**config.mk**
```make
export PLATFORM = ihp-sg13g2
export DESIGN_NAME = serial_subtractor
export DESIGN_NICKNAME = d
export VERILOG_FILES = /design/src/rtl/serial_subtractor.sv
export SDC_FILE = /design/constraint.sdc
export NUM_CORES = 1
export LEC_CHECK = 0
export ABC_AREA = 1
export BUFFER_PORTS_ARGS = -buffer_cell sg13g2_buf_2
export CAP_MARGIN = 20
export CORE_UTILIZATION = 51
export DETAILED_ROUTE_END_ITERATION = 7
export PLACE_DENSITY = 0.74
export SLEW_MARGIN = 10
export SYNTH_ARGS = -nofsm -noshare
export SYNTH_HDL_FRONTEND = slang
export SYNTH_SLANG_ARGS = --single-unit
```
**constraint.sdc**
```tcl
create_clock -name clk -period 0.9 [get_ports clk]
set_input_delay 0.135 -clock clk [delete_from_list [all_inputs] [get_ports clk]]
set_output_delay 0.135 -clock clk [all_outputs]
set_load 0.02 [all_outputs]
```
**src/rtl/serial_subtractor.sv**
```systemverilog
// serial_subtractor: bit-serial LSB-first WIDTH-bit subtractor a - b with a done strobe
module serial_subtractor #(
    parameter int WIDTH = 8
) (
    input  logic             clk,
    input  logic             rst_n,
    input  logic             start,
    input  logic [WIDTH-1:0] a,
    input  logic [WIDTH-1:0] b,
    output logic             busy,
    output logic             done,
    output logic [WIDTH-1:0] diff,
    output logic             borrow_out
);
    localparam int CW = $clog2(WIDTH);
    localparam logic [CW-1:0] LAST = CW'(WIDTH - 1);

    typedef enum logic [1:0] {IDLE, SHIFT, DONE} state_t;

    state_t           state, state_nxt;
    logic [WIDTH-1:0] sa, sb, res, sa_nxt, sb_nxt, res_nxt, diff_nxt;
    logic [CW-1:0]    cnt, cnt_nxt;
    logic             brw, brw_nxt, bo_nxt;
    logic             x, y, hd1, hb1, d, hb2, brw_new;

    // two chained half-subtractor cells; their borrows OR into the carried borrow
    assign x       = sa[0];
    assign y       = sb[0];
    assign hd1     = x ^ y;
    assign hb1     = ~x & y;
    assign d       = hd1 ^ brw;
    assign hb2     = ~hd1 & brw;
    assign brw_new = hb1 | hb2;

    // next-state and datapath update; everything holds unless the state acts on it
    always_comb begin
        state_nxt = state;
        sa_nxt    = sa;
        sb_nxt    = sb;
        res_nxt   = res;
        brw_nxt   = brw;
        cnt_nxt   = cnt;
        diff_nxt  = diff;
        bo_nxt    = borrow_out;
        case (state)
            IDLE: if (start) begin
                sa_nxt    = a;
                sb_nxt    = b;
                brw_nxt   = 1'b0;
                cnt_nxt   = '0;
                state_nxt = SHIFT;
            end
            SHIFT: begin
                res_nxt = {d, res[WIDTH-1:1]};
                sa_nxt  = sa >> 1;
                sb_nxt  = sb >> 1;
                brw_nxt = brw_new;
                cnt_nxt = cnt + 1'b1;
                if (cnt == LAST) begin
                    diff_nxt  = {d, res[WIDTH-1:1]};
                    bo_nxt    = brw_new;
                    cnt_nxt   = cnt;
                    state_nxt = DONE;
                end
            end
            DONE:    state_nxt = IDLE;
            default: state_nxt = IDLE;
        endcase
    end

    // state, datapath and registered status outputs
    always_ff @(posedge clk or negedge rst_n) begin
        if (!rst_n) begin
            state      <= IDLE;
            sa         <= '0;
            sb         <= '0;
            res        <= '0;
            brw        <= 1'b0;
            cnt        <= '0;
            diff       <= '0;
            borrow_out <= 1'b0;
            busy       <= 1'b0;
            done       <= 1'b0;
        end else begin
            state      <= state_nxt;
            sa         <= sa_nxt;
            sb         <= sb_nxt;
            res        <= res_nxt;
            brw        <= brw_nxt;
            cnt        <= cnt_nxt;
            diff       <= diff_nxt;
            borrow_out <= bo_nxt;
            busy       <= state_nxt != IDLE;
            done       <= state_nxt == DONE;
        end
    end
endmodule

```
==> results of run 1 <==
-- worst reg2reg max path, delay by kind of cell, from the launching register on --
kind	cells	stage delay, ns
flops	1	0.20
simple gates	3	0.25
buf+inv	2	0.18
compound gates	1	0.05
-- layout by cell type, fill, tap and decap left out, types with 2 or more instances in the layout --
master | Yosys | routed
sg13g2_buf_4 | 2 | 12
sg13g2_nand2_2 | 4 | 5
sg13g2_nand2b_1 | 16 | 16
sg13g2_nor2_1 | 2 | 2
sg13g2_nor2_2 | 3 | 3
sg13g2_o21ai_1 | 29 | 29
sg13g2_nand3_1 | 18 | 18
sg13g2_buf_1 | 1 | 11
sg13g2_nand2_1 | 52 | 51
sg13g2_buf_2 | 1 | 36
sg13g2_inv_1 | 29 | 30
sg13g2_dfrbpq_1 | 39 | 39
-- per-layer routing --
layer   track usage (%)  up-vias  wire length, µm  share of wire [%]
Metal5                0        -                0                  0
Metal4                0        0               66                1.3
Metal3             9.27       13             2280                 46
Metal2             13.2      565             2580                 52
Metal1                -      764                -                  -
-- layout make-up --
cell class | instances | area (µm²)
multi-input cells | 125 | 1050
inverters | 30 | 165
clock inverters | 1 | 5.44
fillers | 326 | 2290
clock buffers | 9 | 131
repair buffers | 51 | 474
flip-flops and latches | 39 | 1910
-- repair_timing --
item                                    CTS  global route
setup buffers                             0             1
gates resized for setup                   0            14
endpoints found under the setup margin    0            23
-- sequential cells by signal (all words and copies together), names as in the netlist --
register / cells
borrow_out: 1
brw: 1
busy: 1
cnt: 3
diff: 8
done: 1
res: 7
sa: 8
sb: 8
state: 1
-- worst min-delay path by stage --
| stage | slack, ns | cells past startpoint | endpoint | from |
|---|---|---|---|---|
| 2_1_floorplan | 0.23 | 0 | borrow_out | rst_n |
| 3_3_place_gp | 0.28 | 2 | diff[0] | diff[0] |
| 3_5_place_dp | 0.28 | 2 | diff[5] | diff[5] |
| 4_1_cts | 0.09 | 3 | sb[7] | b[7] |
| 5_1_grt | 0.09 | 3 | sb[7] | b[7] |
| 6_report | 0.09 | 3 | sb[7] | b[7] |
-- cell families after synthesis --
kind of cell / share of synthesized area [%]
buffers and inverters: 9.99
and+or+nand+nor: 23.6
AOI/OAI and AO/OA: 8.28
DFF: 58.1
-- power groups by stage --
stage	clock [mW]	sequential [mW]	combinational (mW)
finish	0.734	3.64	1.93
global route	0.817	3.69	2.24
CTS	0.755	3.64	1.87
detailed placement	0	3.67	1.84
global placement	0	3.65	1.79
floorplan	0	3.74	1.40
-- stage by stage --
stage / hold slack [ns] / cells / worst slack [ns] / util, % / area (µm²)
global placement: 0.276 / 244 / 0.0741 / 58.9 / 3550
detailed placement: 0.281 / 244 / 0.0245 / 58.9 / 3550
floorplan: 0.232 / 203 / 0.120 / - / 3290
finish: 0.0913 / 255 / 0.0786 / 62.0 / 3740
global route: 0.0899 / 255 / 0.000423 / 62.0 / 3740
CTS: 0.0916 / 254 / 0.00859 / 61.1 / 3680
==> results.md, run 1 <==
- Syn. warnings: 1
- Post-synth design cell area: around 3300 µm²
- Die Span X: roughly 120 µm
- Capture point of the worst path: sb[2]
- Full die area: 13,300 µm²
- Overall fraction of global-route tracks in use: 5.49%
- Critical path type: reg -> reg
- Number of buffers created by CTS: 9
- Synth top area share: 58.1%
- Half-perimeter wire length after detailed placement: 3760 µm
- Placer Congestion: about 0.48
- Highest fanout seen on the critical path: 8
- Critical path depth: 6
- Result of the run: finished, final reports clean
- Slowest-stage cell, CP: sg13g2_dfrbpq_1
- Number of remaining DRC errors: 0
- Top flip-flop cell by instance count after synthesis: sg13g2_dfrbpq_1
- Shortest clock period the worst path allows after layout: 0.821 ns
- Die height: ~120 µm
- Startpoint class of the critical path: register
- Tap Count: 0
- Fraction of power consumed by combinational cells: between 30% and 40%
- Arrival @ worst endpoint: 0.91 ns
- Proportion of power drawn by the clock network: approximately 12%
- Overall routed net length: 4930 µm
- First-pass iteration count of the detailed router: 4
- PnR Total Power: 6.31 mW
- Crit end category: register
- Synth cell count leaders: sg13g2_nand2_1, sg13g2_dfrbpq_1, sg13g2_inv_1, sg13g2_o21ai_1, sg13g2_nand3_1
- Clk Latency, worst-skew pair: about 0.22 ns
- Sw power: 1.72 mW
- Final cycle utilization of the critical path: 91.3%
- Antenna Violating Nets Remaining: 0
- Remaining global-route overflow: 0
- Reg-to-reg critical path startpoint: done
- PortBufs: 29
- Number of antenna violations at the first check in global routing: 0
- Max Freq: 1220 MHz
- Number of max-capacitance violations reported: 0
- CTS Buffer Depth: 2
- Final setup violation count: 0
- R2R Setup Slk: 0.08 ns
- Clock Sink Count: 39
- Fin Setup TNS: 0 ns
- Net count of the mapped netlist: between 200 and 250
- Clock tree skew after final layout: between 0.002 and 0.003 ns
- Sequential-to-total area share from yosys stat: between 50% and 60%
- Cell count after synthesis: 203
- Cells along the critical path: inv_2 > nand2_2 > nand2_2 > buf_1 > nand3_1 > o21ai_1
- Switching Fraction: approximately 27%
- Static leakage: approximately 160 nW
- Maximum number of pins on one net before global-route repair: 9
- DRT iter0 DRCs: 46
- Cell at the root of the clock tree: sg13g2_buf_4
- Number of global-route vias before repair: 1,420
- Area Growth Syn to Fin: 13.7%
- CP peak stage delay: 0.20 ns
- Most frequent cell after synthesis: sg13g2_nand2_1
- Final net count: roughly 280
- Via density per instance: between 5 and 6
- Worst reg2reg path endpoint: sb[2]
- Max H-tree Level: 3
- Number of buffers inserted for hold repair after clock tree synthesis: 0
- First element of the critical path: done
- CP Buf/Inv Count: 2
- Ranking of synthesized cells by area: sg13g2_dfrbpq_1, sg13g2_nand2_1, sg13g2_o21ai_1
- Max-fanout violation count: 0
- Avg Synthesized Cell Area: around 16 µm²
- Class of the worst hold path: in -> reg
- Most common cell type on the critical path: sg13g2_nand2_2
- Count of antenna diodes in the layout: 0
- Peak VDD IR: approximately 0.011 V
- Int Pwr: approximately 4.6 mW
- Num rows: 20
- Final count of pins violating max slew: 0
- Number of unique standard cell types used by synthesis: 15
- Number of hold violations in the final report: 0
- Clock tree from TritonCTS: built
- Clock transition at the register clock pins on the worst setup and hold paths after CTS: 0.04 ns
- Cell class contributing the biggest share of worst-path delay: simple AND/OR/NAND/NOR gates
- Count of cells along the worst register-to-register path: 6
- Least-Margin Pin Slew: roughly 0.22 ns
- Post-detailed-route wirelength per cell: ~19 µm
- Count of vias placed by the detailed router: 1,342
- Share of layout cells above drive strength 1: ~23%
- RSZ-0062 raised after global routing: false
- First-pass GRT wire length: 8200 µm
- Most area-hungry cell type in the Yosys netlist: sg13g2_dfrbpq_1
- Number of placed I/O pins: 30
- Core outline area: approximately 6000 µm²
- P per Cell Area: between 1500 and 2000 nW/µm²
- Worst slew margin relative to its limit: approximately 90%
- Sequential fraction of design power: 57.7%
- Initial standard-cell utilization of the core: between 50% and 60%
- Register bit count reported by yosys: 39
- Worst EP required: just under 1 ns
Power figures use the tool's default switching activity.
==> run 2: changes to the inputs <==
--- a/config.mk
+++ b/config.mk
@@ -9,6 +9,7 @@
 export BUFFER_PORTS_ARGS = -buffer_cell sg13g2_buf_2
 export CAP_MARGIN = 20
 export CORE_UTILIZATION = 51
+export CTS_BUF_LIST = sg13g2_buf_8
 export DETAILED_ROUTE_END_ITERATION = 7
 export PLACE_DENSITY = 0.74
 export SLEW_MARGIN = 10
==> results.md, run 2 (synthesis gave the netlist of run 1 again) <==
- First-pass iteration count of the detailed router: 4
- Total placed cells including tap cells: about 240
- Worst-case hold path end point: sb[7]
- Full die area: between 10,000 and 15,000 µm²
- Min setup slack post-route: just under 0.08 ns
- RSZ-0062 raised after global routing: false
- Fraction of power consumed by combinational cells: between 20% and 30%
- Number of buffers inserted for hold repair after clock tree synthesis: 0
- Count of antenna diodes in the layout: 0
- Most common cell after layout, fill and taps aside: sg13g2_nand2_1
- Post-detailed-route wirelength per cell: ~20 µm
- Number of global-route vias before repair: between 1,000 and 1,500
- Antenna Violating Nets Remaining: 0
- Number of placed I/O pins: 30
- Placer Congestion: approximately 0.48
- Proportion of power drawn by the clock network: around 17%
- Worst slew margin relative to its limit: 91.2%
- Static leakage: 160 nW
- CTS Buffer Depth: 2
- Wire length on Metal4: roughly 62 µm
- Place WS: 0.0245 ns
- Via density per instance: 5.25
- Wire length on Metal2: roughly 2800 µm
- Tap Count: 0
- Core outline area: about 6000 µm²
- P per Cell Area: 1770 nW/µm²
- Number of buffers created by CTS: 9
- Class of the worst hold path: in -> reg
- Final count of pins violating max slew: 0
- Sequential fraction of design power: between 50% and 60%
- Overall fraction of global-route tracks in use: between 5 and 6%
- Die height: around 120 µm
- Crit end category: register
- Area of the multi-input gates: ~1100 µm²
- Clk Latency, worst-skew pair: roughly 0.17 ns
- Switching Fraction: around a quarter
- Clock transition at the register clock pins on the worst setup and hold paths after CTS: 0.03 ns
- Biggest regs: diff: 8 flops, sa: 8 flops, sb: 8 flops
- Overall routed net length: between 5000 and 6000 µm
- Count of vias placed by the detailed router: 1,340
- Highest fanout seen on the critical path: 8
- Maximum number of pins on one net before global-route repair: 9
- Launch point of the worst hold path: b[7]
- DRT iter0 DRCs: 44
- Max Freq: 1220 MHz
- Die Span X: about 120 µm
- Number of standard cells in the layout, taps in and fillers out: approximately 260
- Arrival @ worst endpoint: approximately 0.86 ns
- Half-perimeter wire length after detailed placement: between 3000 and 4000 µm
- Number of max-capacitance violations reported: 0
- Final setup violation count: 0
- Number of antenna violations at the first check in global routing: 0
- Final cycle utilization of the critical path: roughly nine tenths
- Int Pwr: approximately 5 mW
- Max-fanout violation count: 0
- Least-Margin Pin Slew: between 0.2 and 0.25 ns
- Num rows: 20
- Initial standard-cell utilization of the core: a little over half
- Filler cells: 318
- Metal3 WL: 2220 µm
- Worst reg2reg path endpoint: sb[6]
- Final net count: 275
- Fin Setup TNS: 0 ns
- Sw power: 1.81 mW
- Most used cells in the layout excluding fill and tap cells: sg13g2_nand2_1, sg13g2_dfrbpq_1, sg13g2_buf_2
- Result of the run: finished, final reports clean
- Register cell area after layout: roughly 1900 µm²
- Clock tree skew after final layout: 0.00312 ns
- Count of cells along the worst register-to-register path: 6
- Reg-to-reg critical path startpoint: done
- Cell at the root of the clock tree: sg13g2_buf_8
- Worst EP required: ~0.94 ns
- Peak VDD IR: 0.00981 V
- Shortest clock period the worst path allows after layout: 0.822 ns
- Max H-tree Level: 3
- Number of remaining DRC errors: 0
- Clock Sink Count: 39
- Startpoint class of the critical path: register
- Number of hold violations in the final report: 0
- Remaining global-route overflow: 0
- Clock tree from TritonCTS: built
- Share of layout cells above drive strength 1: a little under a quarter
- First-pass GRT wire length: slightly above 8000 µm
- Min-Delay Path Depth: 3
- Critical path type: reg -> reg
- Area Growth Syn to Fin: 16.4%
- PortBufs: 29
- R2R Setup Slk: slightly below 0.08 ns
## run 2: changes by cell type in the layout (fill, tap and decap cells not counted)
cell / previous run / this run
sg13g2_buf_2: 36 / 38
sg13g2_buf_4: 12 / 3
sg13g2_buf_8: 1 / 10
sg13g2_nor2_1: 2 / 1
sg13g2_nor2_2: 3 / 4
sg13g2_buf_1: 11 / 9
## run 2: layout make-up
class	count	area share, %
repair buffers	51	12.5
flip-flops and latches	39	49.9
multi-input cells	125	27.6
clock inverters	1	0.142
clock buffers	9	5.55
inverters	30	4.31
## run 2: through the flow
stage                     cell area (µm²)  hold slack (ns)  util, %  total power, mW
after global placement               3550            0.276     58.9             5.45
after global routing                 3830            0.156     63.5             7.22
after detailed placement             3550            0.281     58.9             5.51
after CTS                            3760            0.152     62.5             6.71
after floorplan                      3290            0.232        -             5.14
final                                3830            0.147     63.5             6.78
## run 2: worst max-delay path by stage
stage,start,endpoint,slack [ns],cells after the start
4_1_cts,done,sb[6],0.02,6
6_report,done,sb[6],0.08,6
5_1_grt,done,cnt[1],0.01,7
3_5_place_dp,done,sb[6],0.02,6
2_1_floorplan,done,res[3],0.12,6
3_3_place_gp,done,sb[6],0.07,6
## run 2: power groups by stage
stage / Sequential (mW) / Combinational, mW / Clock, mW
after floorplan: 3.74 / 1.40 / 0
after global placement: 3.65 / 1.79 / 0
after detailed placement: 3.67 / 1.84 / 0
after CTS: 3.66 / 1.86 / 1.19
after global routing: 3.71 / 2.26 / 1.26
final: 3.66 / 1.96 / 1.16
## run 2: worst max-delay path, cell delays in order, from the launching register on
cell             delay [ns]
sg13g2_dfrbpq_1        0.20
sg13g2_inv_2           0.05
sg13g2_nand2_2         0.07
sg13g2_nand2_2         0.11
sg13g2_buf_4           0.14
sg13g2_nand3_1         0.08
sg13g2_o21ai_1         0.05
## run 2: repair_timing
item | CTS | global route
setup buffers | 0 | 1
setup endpoints to repair | 0 | 22
hold endpoints to repair | 0 | 0
resized for setup | 0 | 17
## run 2: metal layers
layer   GRT usage [%]  part of all wire, %  vias up
Metal5              0                    0        -
Metal4              0                  1.2        0
Metal3           8.96                   43        9
Metal2           13.7                   55      563
Metal1              -                    -      768
==> run 3: changes to the inputs <==
--- a/config.mk
+++ b/config.mk
@@ -8,10 +8,10 @@
 export ABC_AREA = 1
 export BUFFER_PORTS_ARGS = -buffer_cell sg13g2_buf_2
 export CAP_MARGIN = 20
-export CORE_UTILIZATION = 51
+export CORE_UTILIZATION = 57
 export CTS_BUF_LIST = sg13g2_buf_8
 export DETAILED_ROUTE_END_ITERATION = 7
-export PLACE_DENSITY = 0.74
+export PLACE_DENSITY = 0.82
 export SLEW_MARGIN = 10
 export SYNTH_ARGS = -nofsm -noshare
 export SYNTH_HDL_FRONTEND = slang
==> results.md, run 3 (synthesis gave the netlist of run 1 again) <==
- Result of the run: finished, final reports clean
- Startpoint class of the critical path: register
- Clock Sink Count: 39
- Max-fanout violation count: 0
- Sw power: ~1.9 mW
- Remaining global-route overflow: 0
- Count of vias placed by the detailed router: between 1,000 and 1,500
- Number of hold violations in the final report: 0
- Max H-tree Level: 3
- Final net count: approximately 280
- Least-Margin Pin Slew: between 0.15 and 0.2 ns
- Num rows: 19
- P per Cell Area: between 1500 and 2000 nW/µm²
- Final Util: 71.0%
- First-pass GRT wire length: 8580 µm
- DRT iter0 DRCs: 82
- Peak VDD IR: about 0.017 V
- PortBufs: 29
- Fin Setup TNS: 0 ns
- Share of layout cells above drive strength 1: between 20% and 30%
- Overall routed net length: around 5500 µm
- First-pass iteration count of the detailed router: 5
- Number of remaining DRC errors: 0
- Fraction of power consumed by combinational cells: between 20 and 30%
- Number of buffers created by CTS: 9
- PnR Total Power: a little under 7 mW
- Post-detailed-route wirelength per cell: approximately 21 µm
- Sequential fraction of design power: a little over half
- Crit end category: register
- Area after detailed placement: ~3600 µm²
- RSZ-0062 raised after global routing: true
- Initial standard-cell utilization of the core: between 60% and 70%
- Overall fraction of global-route tracks in use: under 10%
- Area Growth Syn to Fin: 16.8%
- Cell at the root of the clock tree: sg13g2_buf_8
- Post-route standard cell area excluding fillers: 3840 µm²
- Via density per instance: 5.46
- Final count of pins violating max slew: 0
- Switching Fraction: a little over a quarter
- Tap Count: 0
- Class of the worst hold path: in -> reg
- Arrival @ worst endpoint: ~0.90 ns
- Most used cells in the layout excluding fill and tap cells: sg13g2_nand2_1, sg13g2_buf_2, sg13g2_dfrbpq_1
- Die height: between 100 and 150 µm
- Most common cell after layout, fill and taps aside: sg13g2_nand2_1
- Count of cells along the worst register-to-register path: 6
- Worst EP required: 0.92 ns
- Number of antenna violations at the first check in global routing: 0
- Proportion of power drawn by the clock network: 17.0%
- Number of placed I/O pins: 30
- Launch point of the worst hold path: b[7]
- Placer Congestion: roughly 0.47
- Max Freq: between 1000 and 1500 MHz
- Static leakage: 126 nW
- Worst reg2reg path endpoint: sb[4]
- Core outline area: 5410 µm²
- Highest fanout seen on the critical path: 7
- Reg-to-reg critical path startpoint: done
- Clock tree from TritonCTS: built
- Antenna Violating Nets Remaining: 0
- Number of global-route vias before repair: between 1,000 and 1,500
- Final cycle utilization of the critical path: 97.9%
- Final hold slack: roughly 0.16 ns
- Shortest clock period the worst path allows after layout: 0.881 ns
- Worst-case hold path end point: sb[7]
- Number of max-capacitance violations reported: 0
- Min-Delay Path Depth: 3
- Maximum number of pins on one net before global-route repair: 9
- Half-perimeter wire length after detailed placement: ~4200 µm
- Clk Latency, worst-skew pair: roughly 0.17 ns
- R2R Setup Slk: 0.02 ns
- Number of buffers inserted for hold repair after clock tree synthesis: 0
- Biggest regs: diff: 8 flops, sa: 8 flops, sb: 8 flops
- Worst slew margin relative to its limit: 92.1%
- Count of antenna diodes in the layout: 0
- Die Span X: ~110 µm
- Int Pwr: 4.94 mW
- Critical path type: reg -> reg
- Full die area: 12,300 µm²
- Clock transition at the register clock pins on the worst setup and hold paths after CTS: ~0.030 ns
- Clock tree skew after final layout: roughly 0.0012 ns
- CTS Buffer Depth: 2
- Final setup violation count: 0
-- run 3: changes by cell type in the layout (fill, tap and decap cells not counted), sizes merged --
| cell | previous run | this run |
|---|---|---|
| buf | 60 | 61 |
-- run 3: stage by stage --
step	instances	setup slack [ns]
CTS	254	0.0132
floorplan	203	0.120
global route	256	-0.0410
detailed placement	244	0.0280
finish	256	0.0191
global placement	244	0.0730
-- run 3: what timing repair did --
item / in CTS / in global routing
setup buffers: 0 / 2
gates resized for setup: 0 / 8
endpoints found under the setup margin: 0 / 28
-- run 3: how the worst max path moves through the flow --
| stage | start | endpoint | cells after the start |
|---|---|---|---|
| after CTS | state[0] | diff[1] | 5 |
| after global routing | done | sb[4] | 6 |
| after floorplan | done | res[3] | 6 |
| after detailed placement | state[0] | sb[4] | 6 |
| after global placement | state[0] | sb[5] | 6 |
| final | done | sb[4] | 6 |
-- run 3: power by group through the flow --
stage	clock (mW)	sequential (mW)	combinational (mW)
after floorplan	0	3.74	1.40
after global placement	0	3.66	1.82
after detailed placement	0	3.68	1.91
after CTS	1.18	3.67	1.93
after global routing	1.26	3.72	2.22
final	1.16	3.66	1.99
-- run 3: metal layers --
metal | vias to the layer above | wire length (µm) | part of all wire [%] | GRT usage, %
Metal1 | 771 | - | - | -
Metal4 | 0 | 130 | 2.4 | 0
Metal5 | - | 0 | 0 | 0
Metal2 | 595 | 3100 | 57 | 17.9
Metal3 | 32 | 2240 | 41 | 9.36
-- run 3: area by class of cell --
class | count | area (µm²)
multi-input combinational | 125 | 1050
inverter | 30 | 165
clock buffer | 9 | 212
fill | 247 | 1570
sequential | 39 | 1910
clock inverter | 1 | 5.44
timing repair buffer | 52 | 499
-- run 3: worst max-delay path, cell delays in order, from the launching register on --
cell             delay (ns)
sg13g2_dfrbpq_1        0.19
sg13g2_inv_2           0.04
sg13g2_nand2_2         0.09
sg13g2_nand2_2         0.10
sg13g2_buf_2           0.14
sg13g2_nand3_1         0.10
sg13g2_o21ai_1         0.07
